Note: the PDK is modified. The flow below ran on IHP SG13G2 with a modified .lib file, in which the cells' delays, pin capacitances and power were randomly rescaled. The results are therefore not those of the original IHP SG13G2. The other PDK files (.lef, .gds, wire RC) are unchanged.

[src/rtl/sa_queue_pkg.sv]
// rtl/sa_queue_pkg.sv - shared widths and helpers for the system-agent queues
package sa_queue_pkg;

  localparam int DEF_WIDTH = 57;

  function automatic int IDX_W(input int depth);
    return (depth > 1) ? $clog2(depth) : 1;
  endfunction

  function automatic int CNT_W(input int depth);
    return $clog2(depth + 1);
  endfunction

endpackage

[src/rtl/prio_enc_lsb.sv]
// rtl/prio_enc_lsb.sv - lowest-set-bit priority encoder with valid flag
module prio_enc_lsb
  import sa_queue_pkg::*;
#(
  parameter int N = 8
) (
  input  logic [N-1:0]          req_i,
  output logic [IDX_W(N)-1:0]   idx_o,
  output logic                  vld_o
);

  localparam int IW = IDX_W(N);

  always_comb begin
    idx_o = '0;
    for (int i = N - 1; i >= 0; i--) begin
      if (req_i[i]) idx_o = IW'(i);
    end
  end

  assign vld_o = |req_i;

endmodule

[src/rtl/sa_tx_slot_queue.sv]
// rtl/sa_tx_slot_queue.sv - slot-based TX queue with lowest-free allocation,
// mask/pop freeing and an age matrix tracking the oldest live entry
module sa_tx_slot_queue
  import sa_queue_pkg::*;
#(
  parameter int WIDTH = DEF_WIDTH,
  parameter int DEPTH = 8
) (
  input  logic                       clk,
  input  logic                       rst_n,
  input  logic                       wr_en,
  input  logic [WIDTH-1:0]           wr_dat,
  output logic                       wr_rdy,
  output logic [IDX_W(DEPTH)-1:0]    wr_idx,
  output logic                       wr_ovf,
  input  logic [DEPTH-1:0]           clr_mask,
  input  logic                       pop,
  output logic [DEPTH-1:0]           used,
  output logic [CNT_W(DEPTH)-1:0]    count,
  output logic                       empty,
  output logic                       oldest_vld,
  output logic [IDX_W(DEPTH)-1:0]    oldest_idx,
  output logic [WIDTH-1:0]           dat_out [DEPTH]
);

  localparam int CW = CNT_W(DEPTH);

  logic [DEPTH-1:0] used_q, used_d;
  logic [CW-1:0]    cnt_q, cnt_d;
  logic             ovf_q;
  logic [DEPTH-1:0] age_q [DEPTH];
  logic [WIDTH-1:0] regs_q [DEPTH];

  logic             alloc_vld, oldest_any, acc;
  logic [DEPTH-1:0] is_oldest, alloc_oh, pop_oh, free_m;
  int               n_freed;

  prio_enc_lsb #(.N(DEPTH)) u_alloc_enc (
    .req_i (~used_q),
    .idx_o (wr_idx),
    .vld_o (alloc_vld)
  );

  // A live slot is oldest when no other live slot claims to be older than it.
  always_comb begin
    is_oldest = '0;
    for (int i = 0; i < DEPTH; i++) begin
      is_oldest[i] = used_q[i];
      for (int j = 0; j < DEPTH; j++) begin
        if (used_q[j] && age_q[j][i]) is_oldest[i] = 1'b0;
      end
    end
  end

  prio_enc_lsb #(.N(DEPTH)) u_oldest_enc (
    .req_i (is_oldest),
    .idx_o (oldest_idx),
    .vld_o (oldest_any)
  );

  assign acc = wr_en & alloc_vld;

  always_comb begin
    alloc_oh = '0;
    pop_oh   = '0;
    if (acc) alloc_oh[wr_idx] = 1'b1;
    if (pop && oldest_any) pop_oh[oldest_idx] = 1'b1;
    free_m = clr_mask | pop_oh;
    used_d = (used_q & ~free_m) | alloc_oh;
    n_freed = 0;
    for (int i = 0; i < DEPTH; i++) begin
      if (free_m[i] && used_q[i]) n_freed = n_freed + 1;
    end
    cnt_d = CW'(int'(cnt_q) + int'(acc) - n_freed);
  end

  always_ff @(posedge clk or negedge rst_n) begin
    if (!rst_n) begin
      used_q <= '0;
      cnt_q  <= '0;
      ovf_q  <= 1'b0;
      for (int i = 0; i < DEPTH; i++) begin
        age_q[i]  <= '0;
        regs_q[i] <= '0;
      end
    end else begin
      used_q <= used_d;
      cnt_q  <= cnt_d;
      ovf_q  <= wr_en & ~alloc_vld;
      if (acc) begin
        regs_q[wr_idx] <= wr_dat;
        // New entry is younger than every slot that survives this cycle.
        for (int j = 0; j < DEPTH; j++) begin
          if (j == int'(wr_idx)) age_q[j] <= '0;
          else age_q[j][wr_idx] <= used_q[j] & ~free_m[j];
        end
      end
    end
  end

  assign wr_rdy     = alloc_vld;
  assign wr_ovf     = ovf_q;
  assign used       = used_q;
  assign count      = cnt_q;
  assign empty      = (cnt_q == '0);
  assign oldest_vld = ~empty;
  assign dat_out    = regs_q;

endmodule

[config.mk]
export PLATFORM = ihp-sg13g2
export DESIGN_NAME = sa_tx_slot_queue
export DESIGN_NICKNAME = d
export VERILOG_FILES = /design/src/rtl/sa_queue_pkg.sv /design/src/rtl/prio_enc_lsb.sv /design/src/rtl/sa_tx_slot_queue.sv
export SDC_FILE = /design/constraint.sdc
export NUM_CORES = 1
export LEC_CHECK = 0
export CAP_MARGIN = 20
export CORE_AREA = 20 20 333 336
export CTS_BUF_LIST = sg13g2_buf_2
export DETAILED_ROUTE_END_ITERATION = 7
export DIE_AREA = 0 0 353 356
export DONT_BUFFER_PORTS = 1
export GPL_ROUTABILITY_DRIVEN = 0
export LIB_FILES = /design/modified/sg13g2_stdcell_typ_1p20V_25C.lib
export SKIP_CTS_REPAIR_TIMING = 1
export SLEW_MARGIN = 5
export SYNTH_ARGS = -nofsm -noshare
export SYNTH_HDL_FRONTEND = slang
export SYNTH_SLANG_ARGS = --single-unit
[constraint.sdc]
create_clock -name clk -period 1.6 [get_ports clk]
set_input_delay 0.16 -clock clk [delete_from_list [all_inputs] [get_ports clk]]
set_output_delay 0.16 -clock clk [all_outputs]
set_load 0.01 [all_outputs]
[ihp-sg13g2_excerpts/config.mk]
# Excerpt of ihp-sg13g2/config.mk
# The design's config.mk overrides what is set with ?=.
export DONT_USE_CELLS += \
sg13g2_lgcp_1 \
sg13g2_sighold \
sg13g2_slgcp_1 \
sg13g2_dfrbp_2
export IO_PLACER_V ?= Metal2
export IO_PLACER_H ?= Metal3
export MIN_ROUTING_LAYER    ?= Metal2
export MAX_ROUTING_LAYER    ?= Metal5
[ihp-sg13g2_excerpts/tech.lef]
# Excerpt of ihp-sg13g2/lef/sg13g2_tech.lef
LAYER Metal1
  TYPE ROUTING ;
  DIRECTION HORIZONTAL ;
  PITCH 0.42 ;
  WIDTH 0.16 ;
END Metal1
LAYER Metal2
  TYPE ROUTING ;
  DIRECTION VERTICAL ;
  PITCH 0.48 ;
  WIDTH 0.20 ;
END Metal2
LAYER Metal3
  TYPE ROUTING ;
  DIRECTION HORIZONTAL ;
  PITCH 0.42 ;
  WIDTH 0.20 ;
END Metal3
LAYER Metal4
  TYPE ROUTING ;
  DIRECTION VERTICAL ;
  PITCH 0.48 ;
  WIDTH 0.20 ;
END Metal4
LAYER Metal5
  TYPE ROUTING ;
  DIRECTION HORIZONTAL ;
  PITCH 0.42 ;
  WIDTH 0.20 ;
END Metal5
# Excerpt of ihp-sg13g2/lef/sg13g2_stdcell.lef
SITE CoreSite
  CLASS CORE ;
  SIZE 0.48 BY 3.78 ;
END CoreSite
[ihp-sg13g2_excerpts/setRC.tcl]
# Excerpt of ihp-sg13g2/setRC.tcl
# Resistance in kohm and capacitance in pF, per um of wire. Final timing uses extracted values instead.
set_layer_rc -layer Metal2 -resistance 2.53519E-03 -capacitance 1.69121E-04
set_layer_rc -layer Metal3 -resistance 1.54329E-03 -capacitance 1.82832E-04
set_layer_rc -layer Metal4 -resistance 6.31424E-04 -capacitance 1.66454E-04
set_layer_rc -layer Metal5 -resistance 6.84051E-04 -capacitance 8.57431E-05
set_wire_rc -signal -resistance 2.07259E-03 -capacitance 1.73072E-04
set_wire_rc -clock -resistance 2.48603E-03 -capacitance 1.44812E-04
[ihp-sg13g2_excerpts/modified/cells.lib]
/* Modified .lib (not the original IHP SG13G2 values) */
/* Excerpt of the modified library that the flow read. Cells: for some kinds of gate, the type with
   the most total area after synthesis (run 1). Some cells of the worst setup path after layout (run
   1) are included. Some of that path's arcs have their delay table, with only the index points near
   the path's slews and loads. Where several tables fit an arc's edges, the slowest sets its delay;
   tables that set no delay on this path are left out. The other tables are samples, cut to their
   first index points. Other cells, attributes and tables are omitted. */
/* /design/modified/sg13g2_stdcell_typ_1p20V_25C.lib (modified) */
library (sg13g2_stdcell_typ_1p20V_25C) {
  delay_model : table_lookup;
  capacitive_load_unit (1,pf);
  leakage_power_unit : "1pW";
  time_unit : "1ns";
  voltage_unit : "1V";
  input_threshold_pct_fall : 50;
  input_threshold_pct_rise : 50;
  nom_voltage : 1.2;
  output_threshold_pct_fall : 50;
  output_threshold_pct_rise : 50;
  slew_lower_threshold_pct_fall : 20;
  slew_lower_threshold_pct_rise : 20;
  slew_upper_threshold_pct_fall : 80;
  slew_upper_threshold_pct_rise : 80;
  power_lut_template (POWER_7x7ds1) {
    variable_1 : input_transition_time;
    variable_2 : total_output_net_capacitance;
  }
  lu_table_template (TIMING_DELAY_7x7ds1) {
    variable_1 : input_net_transition;
    variable_2 : total_output_net_capacitance;
  }
  power_lut_template (passive_POWER_7x1ds1) {
    variable_1 : input_transition_time;
  }
  cell (sg13g2_a22oi_1) {
    area : 10.8486;
    cell_leakage_power : 105.537;
    pin (Y) {
      direction : "output";
      function : "!((A1*A2)+(B1*B2))";
      timing () {
        related_pin : "A2";
        timing_sense : negative_unate;
        timing_type : combinational;
        when : "(A1 * B1)";
        cell_rise (TIMING_DELAY_7x7ds1) {
          index_1 ("0.0186, 0.0966");
          index_2 ("0.001, 0.0234, 0.039");
          values ( \
            "0.0448157, 0.140284, 0.205599", \
            "0.0667492, 0.164944, 0.230662" \
          );
        }
      }
    }
    pin (A1) {
      direction : "input";
      capacitance : 0.002576;
    }
    pin (A2) {
      direction : "input";
      capacitance : 0.00256942;
    }
    pin (B1) {
      direction : "input";
      capacitance : 0.00252143;
    }
    pin (B2) {
      direction : "input";
      capacitance : 0.00250277;
    }
  }
  cell (sg13g2_and2_1) {
    area : 9.072;
    cell_leakage_power : 77.0616;
    pin (X) {
      direction : "output";
      function : "(A*B)";
    }
    pin (A) {
      direction : "input";
      capacitance : 0.00251713;
    }
    pin (B) {
      direction : "input";
      capacitance : 0.00251076;
    }
  }
  cell (sg13g2_and4_2) {
    area : 16.3296;
    pin (X) {
      direction : "output";
      function : "(A*B*C*D)";
      timing () {
        related_pin : "A";
        timing_sense : positive_unate;
        timing_type : combinational;
        cell_rise (TIMING_DELAY_7x7ds1) {
          index_1 ("0.0186, 0.0966, 0.174, 0.3294");
          index_2 ("0.001, 0.0468");
          values ( \
            "0.0896301, 0.15232", \
            "0.109762, 0.172589", \
            "0.127587, 0.190896", \
            "0.155577, 0.220686" \
          );
        }
      }
    }
    pin (A) {
      direction : "input";
      capacitance : 0.00234993;
    }
    pin (B) {
      direction : "input";
      capacitance : 0.00246765;
    }
    pin (C) {
      direction : "input";
      capacitance : 0.00246549;
    }
    pin (D) {
      direction : "input";
      capacitance : 0.00247213;
    }
  }
  cell (sg13g2_buf_1) {
    area : 7.2576;
    cell_leakage_power : 62.8807;
    pin (X) {
      direction : "output";
      function : "A";
      internal_power () {
        related_pin : "A";
        rise_power (POWER_7x7ds1) {
          index_1 ("0.0186, 0.0966");
          index_2 ("0.001, 0.0234, 0.039");
          values ( \
            "0.00417153, 0.00447083, 0.00446314", \
            "0.00397343, 0.00421875, 0.00427481" \
          );
        }
      }
    }
    pin (A) {
      direction : "input";
      capacitance : 0.00264817;
    }
  }
  cell (sg13g2_buf_2) {
    area : 9.072;
    pin (X) {
      direction : "output";
      function : "A";
      timing () {
        related_pin : "A";
        timing_sense : positive_unate;
        timing_type : combinational;
        cell_fall (TIMING_DELAY_7x7ds1) {
          index_1 ("0.0186, 0.0966");
          index_2 ("0.001, 0.0468, 0.078");
          values ( \
            "0.0421229, 0.0845719, 0.108817", \
            "0.0671568, 0.110503, 0.134807" \
          );
        }
      }
    }
    pin (A) {
      direction : "input";
      capacitance : 0.00306453;
    }
  }
  cell (sg13g2_dfrbpq_1) {
    area : 48.9888;
    cell_leakage_power : 250.153;
    pin (Q) {
      direction : "output";
      function : "IQ";
    }
    pin (CLK) {
      direction : "input";
      capacitance : 0.00296356;
      internal_power () {
        rise_power (passive_POWER_7x1ds1) {
          index_1 ("0.0186, 0.0966, 0.174");
          values ( \
            "0.00905838, 0.00874161, 0.00876326" \
          );
        }
      }
    }
    pin (D) {
      direction : "input";
      capacitance : 0.00151899;
    }
    pin (RESET_B) {
      direction : "input";
      capacitance : 0.00544273;
    }
    ff (IQ,IQN) {
      clear : "RESET_B'";
      clocked_on : "CLK";
      next_state : "D";
    }
  }
  cell (sg13g2_dfrbpq_2) {
    area : 50.8032;
    pin (Q) {
      direction : "output";
      function : "IQ";
      timing () {
        related_pin : "CLK";
        timing_sense : non_unate;
        timing_type : rising_edge;
        cell_fall (TIMING_DELAY_7x7ds1) {
          index_1 ("0.0186, 0.0966, 0.174");
          index_2 ("0.001, 0.0468, 0.078");
          values ( \
            "0.106749, 0.146668, 0.169106", \
            "0.130799, 0.170671, 0.193133", \
            "0.147, 0.18687, 0.209334" \
          );
        }
      }
    }
    pin (CLK) {
      direction : "input";
      capacitance : 0.00297359;
    }
    pin (D) {
      direction : "input";
      capacitance : 0.00152291;
    }
    pin (RESET_B) {
      direction : "input";
      capacitance : 0.00548987;
    }
    ff (IQ,IQN) {
      clear : "RESET_B'";
      clocked_on : "CLK";
      next_state : "D";
    }
  }
  cell (sg13g2_inv_1) {
    area : 5.4432;
    cell_leakage_power : 31.5016;
    pin (Y) {
      direction : "output";
      function : "!(A)";
      timing () {
        related_pin : "A";
        timing_sense : negative_unate;
        timing_type : combinational;
        cell_rise (TIMING_DELAY_7x7ds1) {
          index_1 ("0.0186, 0.0966");
          index_2 ("0.001, 0.0234");
          values ( \
            "0.0162461, 0.0670686", \
            "0.0314684, 0.100629" \
          );
        }
      }
    }
    pin (A) {
      direction : "input";
      capacitance : 0.00312552;
    }
  }
  cell (sg13g2_mux2_1) {
    area : 18.144;
    cell_leakage_power : 182.291;
    pin (X) {
      direction : "output";
      function : "(!S*A0)+(S*A1)";
      timing () {
        related_pin : "A0";
        timing_sense : positive_unate;
        timing_type : combinational;
        cell_rise (TIMING_DELAY_7x7ds1) {
          index_1 ("0.0186, 0.0966");
          index_2 ("0.001, 0.0234, 0.039");
          values ( \
            "0.0404365, 0.076582, 0.0993018", \
            "0.0586134, 0.0949291, 0.117698" \
          );
        }
      }
      internal_power () {
        related_pin : "S";
        rise_power (POWER_7x7ds1) {
          index_1 ("0.0186, 0.0966, 0.174");
          index_2 ("0.001, 0.0234, 0.039");
          values ( \
            "0.00671681, 0.00699845, 0.0070188", \
            "0.00664922, 0.00691658, 0.0069598", \
            "0.00662613, 0.0068411, 0.00688668" \
          );
        }
      }
    }
    pin (A0) {
      direction : "input";
      capacitance : 0.00297519;
    }
    pin (A1) {
      direction : "input";
      capacitance : 0.00308653;
    }
    pin (S) {
      direction : "input";
      capacitance : 0.00540383;
    }
  }
  cell (sg13g2_nand2_1) {
    area : 7.2576;
    cell_leakage_power : 49.5598;
    pin (Y) {
      direction : "output";
      function : "!(A*B)";
      timing () {
        related_pin : "A";
        timing_sense : negative_unate;
        timing_type : combinational;
        cell_rise (TIMING_DELAY_7x7ds1) {
          index_1 ("0.0186, 0.0966, 0.174");
          index_2 ("0.001, 0.0234, 0.039");
          values ( \
            "0.0109046, 0.0416929, 0.0624461", \
            "0.0209787, 0.0621662, 0.0836597", \
            "0.0260061, 0.0783878, 0.102448" \
          );
        }
      }
    }
    pin (A) {
      direction : "input";
      capacitance : 0.00303023;
    }
    pin (B) {
      direction : "input";
      capacitance : 0.00312703;
    }
  }
  cell (sg13g2_nor2_1) {
    area : 7.2576;
    cell_leakage_power : 33.1694;
    pin (Y) {
      direction : "output";
      function : "!(A+B)";
      timing () {
        related_pin : "A";
        timing_sense : negative_unate;
        timing_type : combinational;
        cell_fall (TIMING_DELAY_7x7ds1) {
          index_1 ("0.0186, 0.0966, 0.174");
          index_2 ("0.001, 0.0234, 0.039");
          values ( \
            "0.0226323, 0.0689936, 0.100131", \
            "0.046293, 0.110922, 0.144382", \
            "0.0598616, 0.142781, 0.181846" \
          );
        }
      }
    }
    pin (A) {
      direction : "input";
      capacitance : 0.00264539;
    }
    pin (B) {
      direction : "input";
      capacitance : 0.00253958;
    }
  }
  cell (sg13g2_o21ai_1) {
    area : 9.072;
    cell_leakage_power : 93.7136;
    pin (Y) {
      direction : "output";
      function : "!((A1+A2)*B1)";
      timing () {
        related_pin : "A1";
        timing_sense : negative_unate;
        timing_type : combinational;
        cell_fall (TIMING_DELAY_7x7ds1) {
          index_1 ("0.0186, 0.0966");
          index_2 ("0.001, 0.0234, 0.039");
          values ( \
            "0.0222445, 0.0678643, 0.0989261", \
            "0.0351419, 0.0847464, 0.116033" \
          );
        }
      }
    }
    pin (A1) {
      direction : "input";
      capacitance : 0.0032704;
    }
    pin (A2) {
      direction : "input";
      capacitance : 0.00324038;
    }
    pin (B1) {
      direction : "input";
      capacitance : 0.00311334;
    }
  }
  cell (sg13g2_or2_1) {
    area : 9.072;
    cell_leakage_power : 43.6601;
    pin (X) {
      direction : "output";
      function : "(A+B)";
      timing () {
        related_pin : "A";
        timing_sense : positive_unate;
        timing_type : combinational;
        cell_rise (TIMING_DELAY_7x7ds1) {
          index_1 ("0.0186, 0.0966, 0.174");
          index_2 ("0.001, 0.0234, 0.039");
          values ( \
            "0.0400204, 0.0868621, 0.1177", \
            "0.0664066, 0.11362, 0.144495", \
            "0.0834229, 0.131253, 0.162099" \
          );
        }
      }
    }
    pin (A) {
      direction : "input";
      capacitance : 0.0021725;
    }
    pin (B) {
      direction : "input";
      capacitance : 0.00202147;
    }
  }
  cell (sg13g2_xnor2_1) {
    area : 14.5152;
    cell_leakage_power : 122.703;
    pin (Y) {
      direction : "output";
      function : "!(A^B)";
      timing () {
        related_pin : "B";
        timing_sense : positive_unate;
        timing_type : combinational;
        when : "A";
        cell_fall (TIMING_DELAY_7x7ds1) {
          index_1 ("0.0186, 0.0966");
          index_2 ("0.001, 0.0234");
          values ( \
            "0.0481997, 0.109337", \
            "0.0696519, 0.132406" \
          );
        }
      }
    }
    pin (A) {
      direction : "input";
      capacitance : 0.00545314;
    }
    pin (B) {
      direction : "input";
      capacitance : 0.00493566;
    }
  }
}
Results with the modified .lib:
== After elaboration in Yosys (flattened, before gate mapping) ==
Cells that the tools add are included.

* Bits in registers: 533
* Input port bits: 69
* Logic and storage cells: 260

* Add/subtract/negate cells: 9
* Magnitude comparators: 6
* Equal/unequal tests: 7
* Mux-type cells: 113
* Bitwise gates (word level): 26
* Reduce and logical (&&, ||, !) cells: 80

{| class="wikitable"
|+ Operators with widths
! operator !! number
|-
| 456-bit bitwise mux || 1
|-
| 57-bit demux with 3-bit select || 1
|-
| 8-bit two-way mux || 10
|-
| 1-bit logical AND || 76
|-
| 1-bit two-way mux || 67
|-
| 8-bit bitwise mux || 8
|-
| 57-bit two-way mux || 1
|-
| 3-bit two-way mux || 16
|-
| 4-bit two-way mux || 7
|-
| 4-bit by 2-bit adder with 4-bit output (second input constant) || 6
|-
| 8-bit NOT || 2
|-
| 8-bit OR || 2
|-
| 8-bit OR reduction || 2
|-
| 3-bit equality test (first input constant) || 4
|-
| 1-bit bitwise AND || 10
|-
| 1-bit NOT || 10
|-
| 8-bit bitwise AND || 1
|-
| 3-bit by 4-bit less-than comparator with 1-bit output (second input constant) || 2
|-
| 1-bit demux with 3-bit select || 2
|-
| 2-bit by 3-bit equality test with 1-bit output (first input constant) || 2
|-
| 3-bit by 1-bit >= comparator with 1-bit output (second input constant) || 2
|-
| 4-bit by 1-bit adder with 4-bit output || 1
|-
| 4-bit >= comparator (second input constant) || 1
|-
| 4-bit zero test || 1
|-
| other kinds (6) || 6
|}

== Depth between registers and ports, before layout ==
Gate-level depths: netlist (run 1).

* Word-level depth: 40
* Mapped depth: 18
* Mapped depth without buffers: 14

== Cells and area by module ==
Synthesis (run 1) repeated with hierarchy kept, for this count alone.

* Cells, all modules: 1509
* Area total of the unflattened synthesis: 38765.4 sq um

{| class="wikitable"
|+ By module, submodules not included
! module !! times used !! cells each !! area an instance (sq um) !! sequential area each (sq um)
|-
| sa_tx_slot_queue || 1 || 1477 || 38446.1 || 25719.1
|-
| prio_enc_lsb || 2 || 16 || 159.7 || 0.0
|}

== Least setup slack after synthesis (run 1) ==
OpenSTA, ideal clock, no wires.

* Kind: reg2reg
* Start: register used_q[3], in the netlist used[3]
* End: register cnt_q[2], in the netlist count[2]
* Library setup time: 0.076 ns
* Arrival time: 1.371 ns
* Required time: 1.524 ns
* Setup slack: 0.153 ns
* Stages on the path, launching flop included: 19
* Path buffers: 4
* Clock period less this slack: 1.447 ns
* Cells stage by stage: dfrbpq_1 buf_8 a22oi_1 and4_2 a221oi_1 buf_2 a22oi_1 buf_4 and3_2 buf_4 nor2_1 xnor2_1 xnor2_1 xor2_1 xnor2_1 and2_1 o21ai_1 a221oi_1 xor2_1

* Word-level cells in the longest chain between the ends: 37
* Elaborated cells on any way between the ends: 96

{| class="wikitable"
|+ Ends and longest elaborated chain
! element !! RTL line !! source
|-
| from (decl) || sa_tx_slot_queue.sv:28 || <nowiki>logic [DEPTH-1:0] used_q, used_d;</nowiki>
|-
| from (signal assigned) || sa_tx_slot_queue.sv:87 || <nowiki>used_q <= used_d;</nowiki>
|-
| 1-bit logical AND || sa_tx_slot_queue.sv:50 || <nowiki>if (used_q[j] && age_q[j][i]) is_oldest[i] = 1'b0;</nowiki>
|-
| 1-bit two-way mux (5 in a row) || sa_tx_slot_queue.sv:50 ||
|-
| 3-bit two-way mux (8 in a row) || prio_enc_lsb.sv:17 || <nowiki>if (req_i[i]) idx_o = IW'(i);</nowiki>
|-
| 3-bit by 4-bit less-than comparator with 1-bit output (not written as such) / 3-bit by 1-bit >= comparator with 1-bit output (equally long branches) || sa_tx_slot_queue.sv:67 || <nowiki>if (pop && oldest_any) pop_oh[oldest_idx] = 1'b1;</nowiki>
|-
| 1-bit logical AND (not written as such) || sa_tx_slot_queue.sv:67 ||
|-
| 1-bit two-way mux (not written as such) || sa_tx_slot_queue.sv:67 ||
|-
| 1-bit demux with 3-bit select || sa_tx_slot_queue.sv:67 ||
|-
| 8-bit two-way mux || sa_tx_slot_queue.sv:67 ||
|-
| [11 not listed] || n/a ||
|-
| 4-bit by 2-bit adder with 4-bit output || sa_tx_slot_queue.sv:72 || <nowiki>if (free_m[i] && used_q[i]) n_freed = n_freed + 1;</nowiki>
|-
| 4-bit two-way mux || sa_tx_slot_queue.sv:72 ||
|-
| 4-bit by 2-bit adder with 4-bit output || sa_tx_slot_queue.sv:72 ||
|-
| 4-bit two-way mux || sa_tx_slot_queue.sv:72 ||
|-
| 4-bit by 2-bit adder with 4-bit output || sa_tx_slot_queue.sv:72 ||
|-
| 4-bit two-way mux || sa_tx_slot_queue.sv:72 ||
|-
| 4-bit subtractor * || sa_tx_slot_queue.sv:74 || <nowiki>cnt_d = CW'(int'(cnt_q) + int'(acc) - n_freed);</nowiki>
|-
| net cnt_d[2] || sa_tx_slot_queue.sv:29 || <nowiki>logic [CW-1:0] cnt_q, cnt_d;</nowiki>
|-
| to (signal assigned) || sa_tx_slot_queue.sv:88 || <nowiki>cnt_q <= cnt_d;</nowiki>
|-
| to (decl) || sa_tx_slot_queue.sv:29 ||
|}

The timed path passes the listed nets; every way through them passes the cells marked *.
A chain may end at the register's enable or synchronous reset.

== Worst setup path after layout (run 1) ==
* Start: register used_q[0], in the netlist used[0]
* End: register cnt_q[2], in the netlist count[2]

* Word-level cells in the longest chain between the ends: 40
* Elaborated cells on any way between the ends: 117

{| class="wikitable"
|+ Ends and longest elaborated chain
! element !! RTL line
|-
| 1-bit logical AND || sa_tx_slot_queue.sv:50
|-
| 1-bit two-way mux (8 in a row) || sa_tx_slot_queue.sv:50
|-
| 3-bit two-way mux (8 in a row) || prio_enc_lsb.sv:17
|-
| 3-bit by 4-bit less-than comparator with 1-bit output (not written as such) / 3-bit by 1-bit >= comparator with 1-bit output (equally long branches) || sa_tx_slot_queue.sv:67
|-
| 1-bit logical AND (not written as such) || sa_tx_slot_queue.sv:67
|-
| 1-bit two-way mux (not written as such) || sa_tx_slot_queue.sv:67
|-
| 1-bit demux with 3-bit select || sa_tx_slot_queue.sv:67
|-
| 8-bit two-way mux || sa_tx_slot_queue.sv:67
|-
| [11 not listed] || n/a
|-
| 4-bit by 2-bit adder with 4-bit output || sa_tx_slot_queue.sv:72
|-
| 4-bit two-way mux || sa_tx_slot_queue.sv:72
|-
| 4-bit by 2-bit adder with 4-bit output || sa_tx_slot_queue.sv:72
|-
| 4-bit two-way mux || sa_tx_slot_queue.sv:72
|-
| 4-bit by 2-bit adder with 4-bit output || sa_tx_slot_queue.sv:72
|-
| 4-bit two-way mux || sa_tx_slot_queue.sv:72
|-
| 4-bit subtractor * || sa_tx_slot_queue.sv:74
|-
| net cnt_d[2] || sa_tx_slot_queue.sv:29
|}

Marks and branches as above.

== Use of the excerpt's cells after synthesis (run 1) ==
{| class="wikitable"
|+ Instances and area
! library cell !! number !! total area (sq um)
|-
| dfrbpq_1 || 525 || 25719.1
|-
| mux2_1 || 461 || 8364.4
|-
| buf_1 || 136 || 987.0
|-
| o21ai_1 || 61 || 553.4
|-
| a22oi_1 || 44 || 477.3
|-
| nand2_1 || 64 || 464.5
|-
| and2_1 || 19 || 172.4
|-
| nor2_1 || 20 || 145.2
|-
| inv_1 || 22 || 119.8
|-
| xnor2_1 || 8 || 116.1
|-
| buf_2 || 8 || 72.6
|-
| or2_1 || 8 || 72.6
|-
| and4_2 || 1 || 16.3
|-
| types not in the excerpt (21) || 142 || 1516.8
|-
| total || 1519 || 38797.5
|}

== Slew, load and delay along the final worst setup path (run 1) ==
With extracted wires. A load is pins plus wire; the timer also models wire resistance, so a delay can differ from the table's value at that load.

* Kind: reg2reg
* Launch clock arrival: 0.4520 ns

{| class="wikitable"
|+ Arcs
! library cell !! arc !! transitions !! wire delay to the input (ns) !! input slew (ns) !! fanout !! load capacitance (pF) !! cell delay (ns)
|-
| dfrbpq_2 || CLK->Q || rise->fall || 0.0000 || 0.0510 || 4 || 0.0198 || 0.1329
|-
| a22oi_1 || A2->Y || fall->rise || 0.0002 || 0.0275 || 2 || 0.0185 || 0.1220
|-
| and4_2 || A->X || rise->rise || 0.0005 || 0.1360 || 2 || 0.0133 || 0.1357
|-
| a221oi_1 || B1->Y || rise->fall || 0.0002 || 0.0387 || 1 || 0.0043 || 0.0498
|-
| buf_2 || A->X || fall->fall || 0.0000 || 0.0538 || 6 || 0.0254 || 0.0760
|-
| a22oi_1 || B1->Y || fall->rise || 0.0003 || 0.0354 || 3 || 0.0145 || 0.1051
|-
| and3_2 || B->X || rise->rise || 0.0002 || 0.1131 || 2 || 0.0082 || 0.1090
|-
| nor2_1 || A->Y || rise->fall || 0.0000 || 0.0276 || 1 || 0.0058 || 0.0357
|-
| xnor2_1 || B->Y || fall->fall || 0.0000 || 0.0322 || 1 || 0.0068 || 0.0677
|-
| xnor2_1 || A->Y || fall->rise || 0.0000 || 0.0407 || 4 || 0.0200 || 0.1172
|-
| xor2_1 || A->X || rise->rise || 0.0002 || 0.1264 || 2 || 0.0107 || 0.1178
|-
| xnor2_1 || B->Y || rise->rise || 0.0001 || 0.0790 || 3 || 0.0121 || 0.0923
|-
| and2_1 || B->X || rise->rise || 0.0001 || 0.0871 || 1 || 0.0053 || 0.0702
|-
| o21ai_1 || A1->Y || rise->fall || 0.0001 || 0.0229 || 1 || 0.0040 || 0.0292
|-
| a221oi_1 || B2->Y || fall->rise || 0.0000 || 0.0207 || 1 || 0.0074 || 0.1208
|-
| xor2_1 || A->X || rise->rise || 0.0001 || 0.1146 || 1 || 0.0035 || 0.0866
|}

* Arrival time: 1.9223 ns
* Required time: 1.9593 ns
* Setup slack: 0.0369 ns

Results with the modified .lib:
==> out/summary.txt, run 1 <==
Outcome -> finished with violations
Failing checks -> negative hold slack, max-fanout violations
Initial antenna violation count -> 4
H-tree levels -> 4
Total Wirelength -> 95.2 mm
FF+latch count, synth -> 525
Dpl cells -> 1563
Max Root-Sink Buffers -> 3
Wire length on Metal4 -> 969 µm
Final Util -> 43.5%
Filler cells -> 5387
CP Launch Type -> flip-flop
Global-route wire length before repair -> 130 mm
Post-synthesis sequential area ratio -> 66.3%
IO buf count -> 0
DPL Wire Length -> 72.1 mm
Number of setup violations in the final report -> 0
Clock root cell -> buf_2
CP cell instances -> a22oi_1, and4_2, a221oi_1, buf_2, a22oi_1, and3_2, nor2_1, xnor2_1, xnor2_1, xor2_1, xnor2_1, and2_1, o21ai_1, a221oi_1, xor2_1
VDD IR-drop max -> 9.11 mV
Max cap viols -> 0
Least-Margin Pin Slew -> 0.551 ns
CP Max Fanout -> 6
Number of global-route vias before repair -> 13496
Area contributors post-synth -> dfrbpq_1, mux2_1, buf_1, o21ai_1, a22oi_1
Final Hold Fails -> 42
Chip height -> 356 µm
Post-synth top area cell -> dfrbpq_1
Metal2 wire length -> 41.8 mm
Hold_ws -> -0.138 ns
I/O Pins -> 547
Share of post-route cells with drive strength above 1 -> 10.6%
Standard-cell rows -> 82
Total gr overflow -> 0
Syn Area/Cell -> 25.5 µm²
CTS buffer count -> 124
Residual DRC count -> 0
Tcrit/Tclk final -> 97.7%
Clock Latency Late Sink -> 0.45 ns
Initial core utilization -> 40.1%
WL Metal3 -> 52.3 mm
Largest net degree at the start of global routing -> 252
WL/cell -> 51.5 µm
Post-synthesis xor/xnor area fraction -> 0.449%
Synth unique cells -> 34
Top delay family on crit path -> XOR/XNOR gates
Tot Pwr -> 25.7 mW
Final slew viol count -> 0
Max-fanout violation count -> 3
Core Region -> 0.0969 mm²
Final Instance Area -> 0.0422 mm²
Via Count -> 13113
Slowest CP cell -> and4_2
CP Buf/Inv Count -> 1
Post-DP Area -> 0.0392 mm²
Reg clk slew, reported paths -> 0.05 ns
First-pass iteration count of the detailed router -> 5
Largest family of logic cells by synthesized area -> multiplexers
Minimum clock period after layout -> 1.56 ns
Worst min path class -> in2async
Leakage -> 1660 nW
CTS tree -> built
Crit path arrival time -> 1.92 ns
Via/cell ratio -> 7.10
Tap cell count -> 0
Non-filler cells, final -> 1847
Crit-path max cell delay -> 0.14 ns
# clock sinks -> 525
Starting DRT DRC Count -> 691
Most frequent CP cell -> xnor2_1
Gr usage total -> 9.43%
DIE AREA -> 0.126 mm²
Routed Antenna Nets -> 0
Area grow syn2layout -> 8.64%
Critical path capture point type -> flip-flop
CP required -> 1.96 ns
Critical path type -> reg2reg
Synthesis Warnings -> 1
Multiplexer area fraction after synthesis -> 21.6%
Syn_nets -> 1588
Simple-gate share of the synthesized area -> 4.93%
Layout Skew -> 0.0383 ns
Post-synth top area share -> 66.3%
# diodes -> 0
Mapped Cells -> 1519
Die width -> 353 µm
Max Clk Rate -> 0.640 GHz
Compound-Gate Fraction of Synth Area -> 3.52%
Slew HR -> 78.0%
Final net count -> 1841
Cell area after synthesis -> 0.0388 mm²
Pwr dens -> 609 mW/mm²
[final timing paths]
| check | startpoint | endpoint | slack, ns | cells after the start |
|---|---|---|---|---|
| worst min register to register | age_q[17]$_DFFE_PN0P_ | age_q[17]$_DFFE_PN0P_ | 0.17 | 2 |
| min in group clk | clr_mask[4] | count[3]$_DFF_PN0_ | 0.11 | 8 |
| worst min-delay path | rst_n | dat_out[118]$_DFFE_PN0P_ | -0.14 | 0 |
| worst max-delay path | used[0]$_DFF_PN0_ | count[2]$_DFF_PN0_ | 0.04 | 15 |
| worst max register to register | used[0]$_DFF_PN0_ | count[2]$_DFF_PN0_ | 0.04 | 15 |
| max in group asynchronous | rst_n | dat_out[372]$_DFFE_PN0P_ | 0.73 | 7 |
[through the flow]
| step | setup slack, ns | TNS, ns |
|---|---|---|
| global route | -0.0420 | -0.0653 |
| floorplan | 0.153 | 0 |
| global placement | 0.0833 | 0 |
| CTS | -0.0176 | -0.0176 |
| finish | 0.0369 | 0 |
| detailed placement | 0.0674 | 0 |
[power by group]
group	switching [mW]	internal [mW]
clock network	3.37	1.37
logic	1.01	1.09
registers	1.96	16.9
total	6.35	19.3
[routing by layer]
layer   vias up  GRT usage [%]  share of wire [%]
Metal1     6308              -                  -
Metal4       10         0.0336                1.0
Metal5        -              0               0.13
Metal3      221           18.5                 55
Metal2     6574           19.1                 44
[cell usage after synthesis]
| cell type | instances |
|---|---|
| nand2_1 | 64 |
| or3_1 | 1 |
| dfrbpq_1 | 525 |
| a21oi_2 | 1 |
| nor2_2 | 1 |
| buf_4 | 4 |
| a21oi_1 | 15 |
| nand3_1 | 51 |
| or4_1 | 2 |
| nor4_1 | 3 |
| nor3_1 | 4 |
| a22oi_1 | 44 |
| buf_2 | 8 |
| nand4_1 | 8 |
| nand3b_1 | 2 |
| and2_1 | 19 |
| or2_1 | 8 |
| nor2_1 | 20 |
| mux2_1 | 461 |
| nor3_2 | 1 |
| o21ai_1 | 61 |
| nand2b_1 | 8 |
| inv_1 | 22 |
| and4_1 | 5 |
| xor2_1 | 4 |
| and3_2 | 2 |
| and4_2 | 1 |
| and3_1 | 6 |
| nor2b_1 | 9 |
| a221oi_1 | 4 |
| xnor2_1 | 8 |
| buf_1 | 136 |
| buf_8 | 1 |
| a21o_1 | 10 |
[cells in the final DEF, fill, tap and decap left out, types with 10 or more instances in the layout]
cell type,n
dlygate4sd3_1,73
a22oi_1,44
mux2_1,461
nor2_1,18
inv_1,81
dfrbpq_1,524
and2_1,19
o21ai_1,61
buf_2,152
nand3_1,51
buf_4,15
buf_1,162
a21oi_1,13
nand2_1,64
a21o_1,10
[flip-flops by register name, indices dropped and copies added (netlist names)]
name	count
age_q	56
wr_ovf	1
dat_out	456
count	4
used	8
[area by class of cell]
type | count | area (µm²) | share of cell area [%]
multi-input combinational | 823 | 11800 | 28.1
clock inverter | 72 | 432 | 1.02
clock buffer | 129 | 1170 | 2.78
timing repair buffer | 276 | 2860 | 6.80
sequential | 525 | 25700 | 61.0
inverter | 22 | 122 | 0.288
[cells by family after synthesis]
family | count (synthesis)
xor gates and xnor gates | 12
muxes | 461
buffers and inverters | 171
DFF | 525
and+or+nand+nor | 215
AOI/OAI and AO/OA | 135
(Power assumes the default switching activity.)
==> run 2: changes to the inputs <==
--- a/config.mk
+++ b/config.mk
@@ -13,6 +13,8 @@
 export DONT_BUFFER_PORTS = 1
 export GPL_ROUTABILITY_DRIVEN = 0
 export LIB_FILES = /design/modified/sg13g2_stdcell_typ_1p20V_25C.lib
+export MAX_ROUTING_LAYER = Metal4
+export REMOVE_ABC_BUFFERS = 1
 export SKIP_CTS_REPAIR_TIMING = 1
 export SLEW_MARGIN = 5
 export SYNTH_ARGS = -nofsm -noshare
Results with the modified .lib:
==> run 2 against run 1 <==
- the run still ends with negative hold slack, max-fanout violations unresolved
- total power down 0.65%
- worst hold slack got worse by 0.018 ns
- sequential power about the same
- sequential share of layout area is 0.50 points higher
- final area fell by 0.78%
- clock-buffer cell count unchanged
- clock skew is 0.020 ns lower
- cell count fell by 2.5%
- critical endpoint unchanged
- largest cell class unchanged
==> out/summary.txt, run 2 (synthesis gave the netlist of run 1 again) <==
Die width -> 353 µm (unchanged)
Final Hold Fails -> 26 (-38%)
DPL Wire Length -> 69.1 mm (-4.2%)
Global-route wire length before repair -> 126 mm (-2.7%)
Leakage -> 1670 nW (+0.56%)
Max cap viols -> 0 (unchanged)
Max Clk Rate -> 0.653 GHz (+2.0%)
Sequential share of power -> 73.6% (+0.3 points)
CTS buffer count -> 128 (+3.2%)
Total Wirelength -> 92.6 mm (-2.7%)
End of the critical path -> count[2]$_DFF_PN0_
DIE AREA -> 0.126 mm² (unchanged)
IO buf count -> 0 (unchanged)
Max Root-Sink Buffers -> 3 (unchanged)
CP cell instances -> a22oi_1, and4_2, a221oi_1, buf_2, a22oi_1, buf_1, buf_1, a21o_1, a221oi_1, a22oi_1, nand4_1, xnor2_1, buf_1, mux2_1, a221oi_1, xor2_1
Reg2Reg Depth -> 16 (+1)
Final slew viol count -> 0 (unchanged)
Minimum clock period after layout -> 1.53 ns (-0.0306 ns)
Number of setup violations in the final report -> 0 (unchanged)
Filler cells -> 5396 (+0.17%)
Switch share -> 24.4% (-0.36 points)
Tot Pwr -> 25.5 mW (-0.65%)
Routed Antenna Nets -> 0 (unchanged)
Gate power share -> 8.1% (about the same)
Max reg flops -> 456 (unchanged)
Unrepaired setup endpoints after global routing -> true
First-pass iteration count of the detailed router -> 4 (-1)
Max-fanout violation count -> 4 (+1)
Layout Skew -> 0.0178 ns (-0.0205 ns)
Worst R2R End -> count[2]$_DFF_PN0_
Slowest CP cell -> and4_2
Core Region -> 0.0969 mm² (unchanged)
VDD IR-drop max -> 8.13 mV (-11%)
R2R Setup Slk -> 0.07 ns (+0.03 ns)
Outcome -> finished with violations
NetSw -> 6.22 mW (-2.1%)
Crit path arrival time -> 1.90 ns (-0.02 ns)
Pwr dens -> 610 mW/mm² (+0.13%)
Crit-path max cell delay -> 0.14 ns (about the same)
Final net count -> 1809 (-1.7%)
Slew HR -> 62.5% (-16 points)
Initial antenna violation count -> 1 (-3)
Residual DRC count -> 0 (unchanged)
Reg clk slew, reported paths -> 0.04 ns (about the same)
Gr usage total -> 12.7% (+3.2 points)
Most frequent cells in the layout -> dfrbpq_1, mux2_1, buf_2
Via/cell ratio -> 7.12 (+0.35%)
Share of post-route cells with drive strength above 1 -> 11.5% (+0.95 points)
Clock power share -> 18.3% (-0.2 points)
Critical path capture point type -> flip-flop
Hold_ws -> -0.156 ns (-0.0178 ns)
Number of global-route vias before repair -> 13268 (-1.7%)
Internal power -> 19.3 mW (-0.18%)
Total gr overflow -> 0 (unchanged)
Standard-cell rows -> 82 (unchanged)
I/O Pins -> 547 (unchanged)
CP required -> 1.96 ns (about the same)
Initial core utilization -> 40.1% (unchanged)
Largest net degree at the start of global routing -> 526 (+110%)
Clock Latency Late Sink -> 0.45 ns (about the same)
Tap cell count -> 0 (unchanged)
Clock root cell -> buf_2
Setup slack after placement -> -0.0419 ns (-0.109 ns)
WL/cell -> 51.5 µm (-0.14%)
CP Max Fanout -> 6 (unchanged)
Area grow syn2layout -> 7.79%
Critical path type -> reg2reg
# clock sinks -> 525 (unchanged)
Tcrit/Tclk final -> 95.8% (-1.9 points)
CP Launch Type -> flip-flop
H-tree levels -> 4 (unchanged)
Setup WS post-layout -> 0.0675 ns (+0.0306 ns)
Register area -> 0.0257 mm² (about the same)
Failing checks -> negative hold slack, max-fanout violations
Worst min path class -> in2async
Via Count -> 12824 (-2.2%)
Chip height -> 356 µm (unchanged)
Commonest non-fill, non-tap cell in the layout -> dfrbpq_1
Reg2reg start -> age_q[41]$_DFFE_PN0P_
Area of the multi-input gates -> 0.0118 mm² (about the same)
Starting DRT DRC Count -> 715 (+3.5%)
CTS tree -> built
Least-Margin Pin Slew -> 0.941 ns (+0.390 ns)
Worst setup path start -> age_q[41]$_DFFE_PN0P_
[run 2: cell types whose count changed in the layout (fill, tap and decap cells not counted), sizes merged]
cell,change
inv,-12
dlygate4sd3,-2
buf,-34
antennanp,+1
[run 2: metal layers]
layer	global-route usage, %	routed length, µm	vias up
Metal1	-	-	6219
Metal2	17.5	38200	6352
Metal3	18.8	52900	253
Metal4	0.0974	1500	0
Metal5	-	0	-
[run 2: metrics by stage]
step	TNS, ns	utilization [%]	instance area, µm²	std cells	hold WS [ns]
floorplan	-26.93	-	37700	1370	0.151
global placement	0	40.1	38900	1517	0.156
detailed placement	-0.0419	40.1	38900	1517	0.159
CTS	-0.0458	41.7	40400	1706	-0.273
global route	-0.0831	43.2	41800	1800	0.00548
finish	0	43.2	41800	1800	-0.156
[run 2: worst min-delay path by stage]
stage | depth (start not counted) | slack [ns] | start | end
global route | 0 | 0.005 | rst_n | dat_out[134]$_DFFE_PN0P_
floorplan | 2 | 0.15 | age_q[10]$_DFFE_PN0P_ | age_q[10]$_DFFE_PN0P_
CTS | 1 | -0.27 | wr_dat[2] | dat_out[116]$_DFFE_PN0P_
global placement | 2 | 0.16 | age_q[17]$_DFFE_PN0P_ | age_q[17]$_DFFE_PN0P_
detailed placement | 2 | 0.16 | age_q[32]$_DFFE_PN0P_ | age_q[32]$_DFFE_PN0P_
finish | 0 | -0.16 | rst_n | dat_out[134]$_DFFE_PN0P_
[run 2: area by class of cell]
cell class              count  share of cell area [%]
inverters                  22                   0.291
diodes                      1                  0.0130
clock inverters            60                   0.872
multi-input cells         823                    28.3
clock buffers             129                    2.80
repair buffers            240                    6.19
flip-flops and latches    525                    61.5
[run 2: critical path, delay by kind of cell, from the launching register on]
family	cells	cell delay (ns)
DFF	1	0.12
AOI/OAI and AO/OA	7	0.56
xor gates and xnor gates	2	0.20
buffers and inverters	4	0.28
and+or+nand+nor	2	0.20
muxes	1	0.09
[run 2: power groups by stage]
stage / Sequential [mW] / Combinational (mW) / Clock [mW]
global placement: 19.0 / 1.68 / 0
detailed placement: 18.9 / 1.79 / 0
floorplan: 18.1 / 1.36 / 0
CTS: 18.8 / 1.73 / 4.68
finish: 18.8 / 2.07 / 4.67
global route: 19.0 / 2.28 / 5.23
==> run 3: changes to the inputs <==
==> constraint.sdc (replaced) <==
create_clock -name clk -period 1.6 [get_ports clk]
set_input_delay 0.16 -clock clk [delete_from_list [all_inputs] [get_ports clk]]
set_output_delay 0.16 -clock clk [all_outputs]
set_load 0.05 [all_outputs]
Results with the modified .lib:
==> run 3 against run 2 <==
- the run still ends with negative hold slack, max-fanout violations unresolved
- first-iteration DRC count rose by 17%
- die area did not move
- clock-buffer cell count did not move
- register-to-register slack barely moved
- core utilization rose by 0.31 points
- total power rose by 12%
- final area rose by 0.72%
- critical path depth rose by 3
- worst hold slack improved by 0.036 ns
- largest cell class unchanged
==> out/summary.txt, run 3 (synthesis gave the netlist of run 1 again) <==
Starting DRT DRC Count -> 840 (+17%)
CP Max Fanout -> 4 (-2)
R2R Setup Slk -> 0.07 ns (about the same)
CP required -> 1.96 ns (about the same)
Number of global-route vias before repair -> 13273 (+0.038%)
# clock sinks -> 525 (unchanged)
Final Util -> 43.5% (+0.31 points)
Unrepaired setup endpoints after global routing -> true
Hold_ws -> -0.119 ns (+0.0364 ns)
Final net count -> 1824 (+0.83%)
DIE AREA -> 0.126 mm² (unchanged)
H-tree levels -> 4 (unchanged)
Die width -> 353 µm (unchanged)
Most frequent cells in the layout -> dfrbpq_1, mux2_1, buf_2
VDD IR-drop max -> 5.18 mV (-36%)
Via/cell ratio -> 7.05 (-1.1%)
Max cap viols -> 0 (unchanged)
First-pass iteration count of the detailed router -> 4 (unchanged)
Worst R2R End -> count[3]$_DFF_PN0_
WL/cell -> 50.5 µm (-2.0%)
Initial antenna violation count -> 1 (unchanged)
WL Metal3 -> 51.8 mm (-2.1%)
Worst min path class -> in2async
Metal2 wire length -> 38.8 mm (+1.6%)
Leakage -> 1670 nW (-0.30%)
Wire length on Metal4 -> 1.41 mm (-5.9%)
Tot Pwr -> 28.5 mW (+12%)
Reg clk slew, reported paths -> 0.05 ns (about the same)
DPL Wire Length -> 68.1 mm (-1.4%)
Routed Antenna Nets -> 0 (unchanged)
Initial core utilization -> 40.1% (unchanged)
Clock Latency Late Sink -> 0.46 ns (about the same)
Failing checks -> negative hold slack, max-fanout violations
Tap cell count -> 0 (unchanged)
Critical path capture point type -> flip-flop
Least-Margin Pin Slew -> 0.918 ns (-0.0223 ns)
I/O Pins -> 547 (unchanged)
Chip height -> 356 µm (unchanged)
Number of setup violations in the final report -> 0 (unchanged)
Crit path arrival time -> 1.89 ns (about the same)
Final slew viol count -> 0 (unchanged)
CP Launch Type -> flip-flop
Max-fanout violation count -> 3 (-1)
Standard-cell rows -> 82 (unchanged)
Critical path type -> reg2reg
Core Region -> 0.0969 mm² (unchanged)
Minimum clock period after layout -> 1.53 ns (-0.00627 ns)
Layout Skew -> 0.0407 ns (+0.0229 ns)
Via Count -> 12853 (+0.23%)
Final Instance Area -> 0.0421 mm² (+0.72%)
Area grow syn2layout -> 8.57%
Total gr overflow -> 0 (unchanged)
Total Wirelength -> 92.0 mm (-0.64%)
Filler cells -> 5360 (-0.67%)
Reg2Reg Depth -> 19 (+3)
Largest net degree at the start of global routing -> 526 (unchanged)
Sum Neg Setup Slack -> 0 ns (unchanged)
Max Clk Rate -> 0.655 GHz (+0.41%)
Pwr dens -> 676 mW/mm² (+11%)
Slew HR -> 63.4% (+0.89 points)
Final Hold Fails -> 49 (+88%)
Clock root cell -> buf_2
Reg2reg start -> used[6]$_DFF_PN0_
IO buf count -> 0 (unchanged)
Gr usage total -> 12.6% (-0.098 points)
Post-DP Area -> 0.0390 mm² (+0.35%)
Residual DRC count -> 0 (unchanged)
Max reg flops -> 456 (unchanged)
Outcome -> finished with violations
Share of post-route cells with drive strength above 1 -> 12.0% (+0.51 points)
Commonest non-fill, non-tap cell in the layout -> dfrbpq_1
CTS tree -> built
Max Root-Sink Buffers -> 3 (unchanged)
Global-route wire length before repair -> 125 mm (-0.86%)
CTS buffer count -> 126 (-1.6%)
Tcrit/Tclk final -> 95.4% (-0.39 points)
[run 3: area by class of cell]
type | instances | area (µm²) | share of cell area, %
Clock buffer | 129 | 1170 | 2.78
Multi-Input combinational cell | 823 | 11800 | 28.1
Inverter | 22 | 120 | 0.284
Antenna cell | 1 | 5.44 | 0.0129
Timing Repair Buffer | 257 | 2860 | 6.80
Sequential cell | 525 | 25700 | 61.1
Clock inverter | 67 | 397 | 0.943
[run 3: worst max-delay path: stages, from the launching register on]
cell and delay (ns):
dfrbpq_2 0.13, a22oi_1 0.08, and4_2 0.12, a221oi_1 0.05, buf_2 0.07, buf_2 0.05, a22oi_1 0.11, buf_2 0.08
a21oi_2 0.03, buf_1 0.06, nor3_2 0.10, a22oi_1 0.07, nand4_1 0.03, xnor2_1 0.06, buf_2 0.07, a22oi_1 0.04
nand3b_1 0.07, or2_1 0.08, a22oi_1 0.06, xnor2_1 0.06
[run 3: where the power goes]
| part | switching [mW] | total [mW] | internal, mW |
|---|---|---|---|
| clock | 3.36 | 4.71 | 1.35 |
| combinational | 1.00 | 2.12 | 1.11 |
| sequential | 4.77 | 21.6 | 16.9 |
[run 3: worst max-delay path by stage]
| stage | startpoint | to | slack, ns | cells past startpoint |
|---|---|---|---|---|
| final | used[6]$_DFF_PN0_ | count[3]$_DFF_PN0_ | 0.07 | 19 |
| after detailed placement | used[6]$_DFF_PN0_ | count[3]$_DFF_PN0_ | 0.001 | 17 |
| after global routing | used[6]$_DFF_PN0_ | count[3]$_DFF_PN0_ | -0.03 | 19 |
| after CTS | used[1]$_DFF_PN0_ | oldest_idx[0] | -0.11 | 9 |
| after global placement | used[6]$_DFF_PN0_ | count[3]$_DFF_PN0_ | 0.02 | 17 |
| after floorplan | used[6]$_DFF_PN0_ | dat_out[114]$_DFFE_PN0P_ | -0.54 | 8 |
[run 3: per-stage QoR]
stage | setup WS, ns | std cells
detailed placement | 0.00121 | 1526
CTS | -0.110 | 1722
global route | -0.0283 | 1824
finish | 0.0738 | 1824
floorplan | -0.540 | 1370
global placement | 0.0200 | 1526
[run 3: routing by layer]
| layer | global-route usage (%) | share of wire [%] | vias up |
|---|---|---|---|
| Metal5 | - | 0 | - |
| Metal4 | 0.111 | 1.5 | 0 |
| Metal3 | 18.4 | 56 | 228 |
| Metal2 | 17.6 | 42 | 6382 |
| Metal1 | - | - | 6243 |
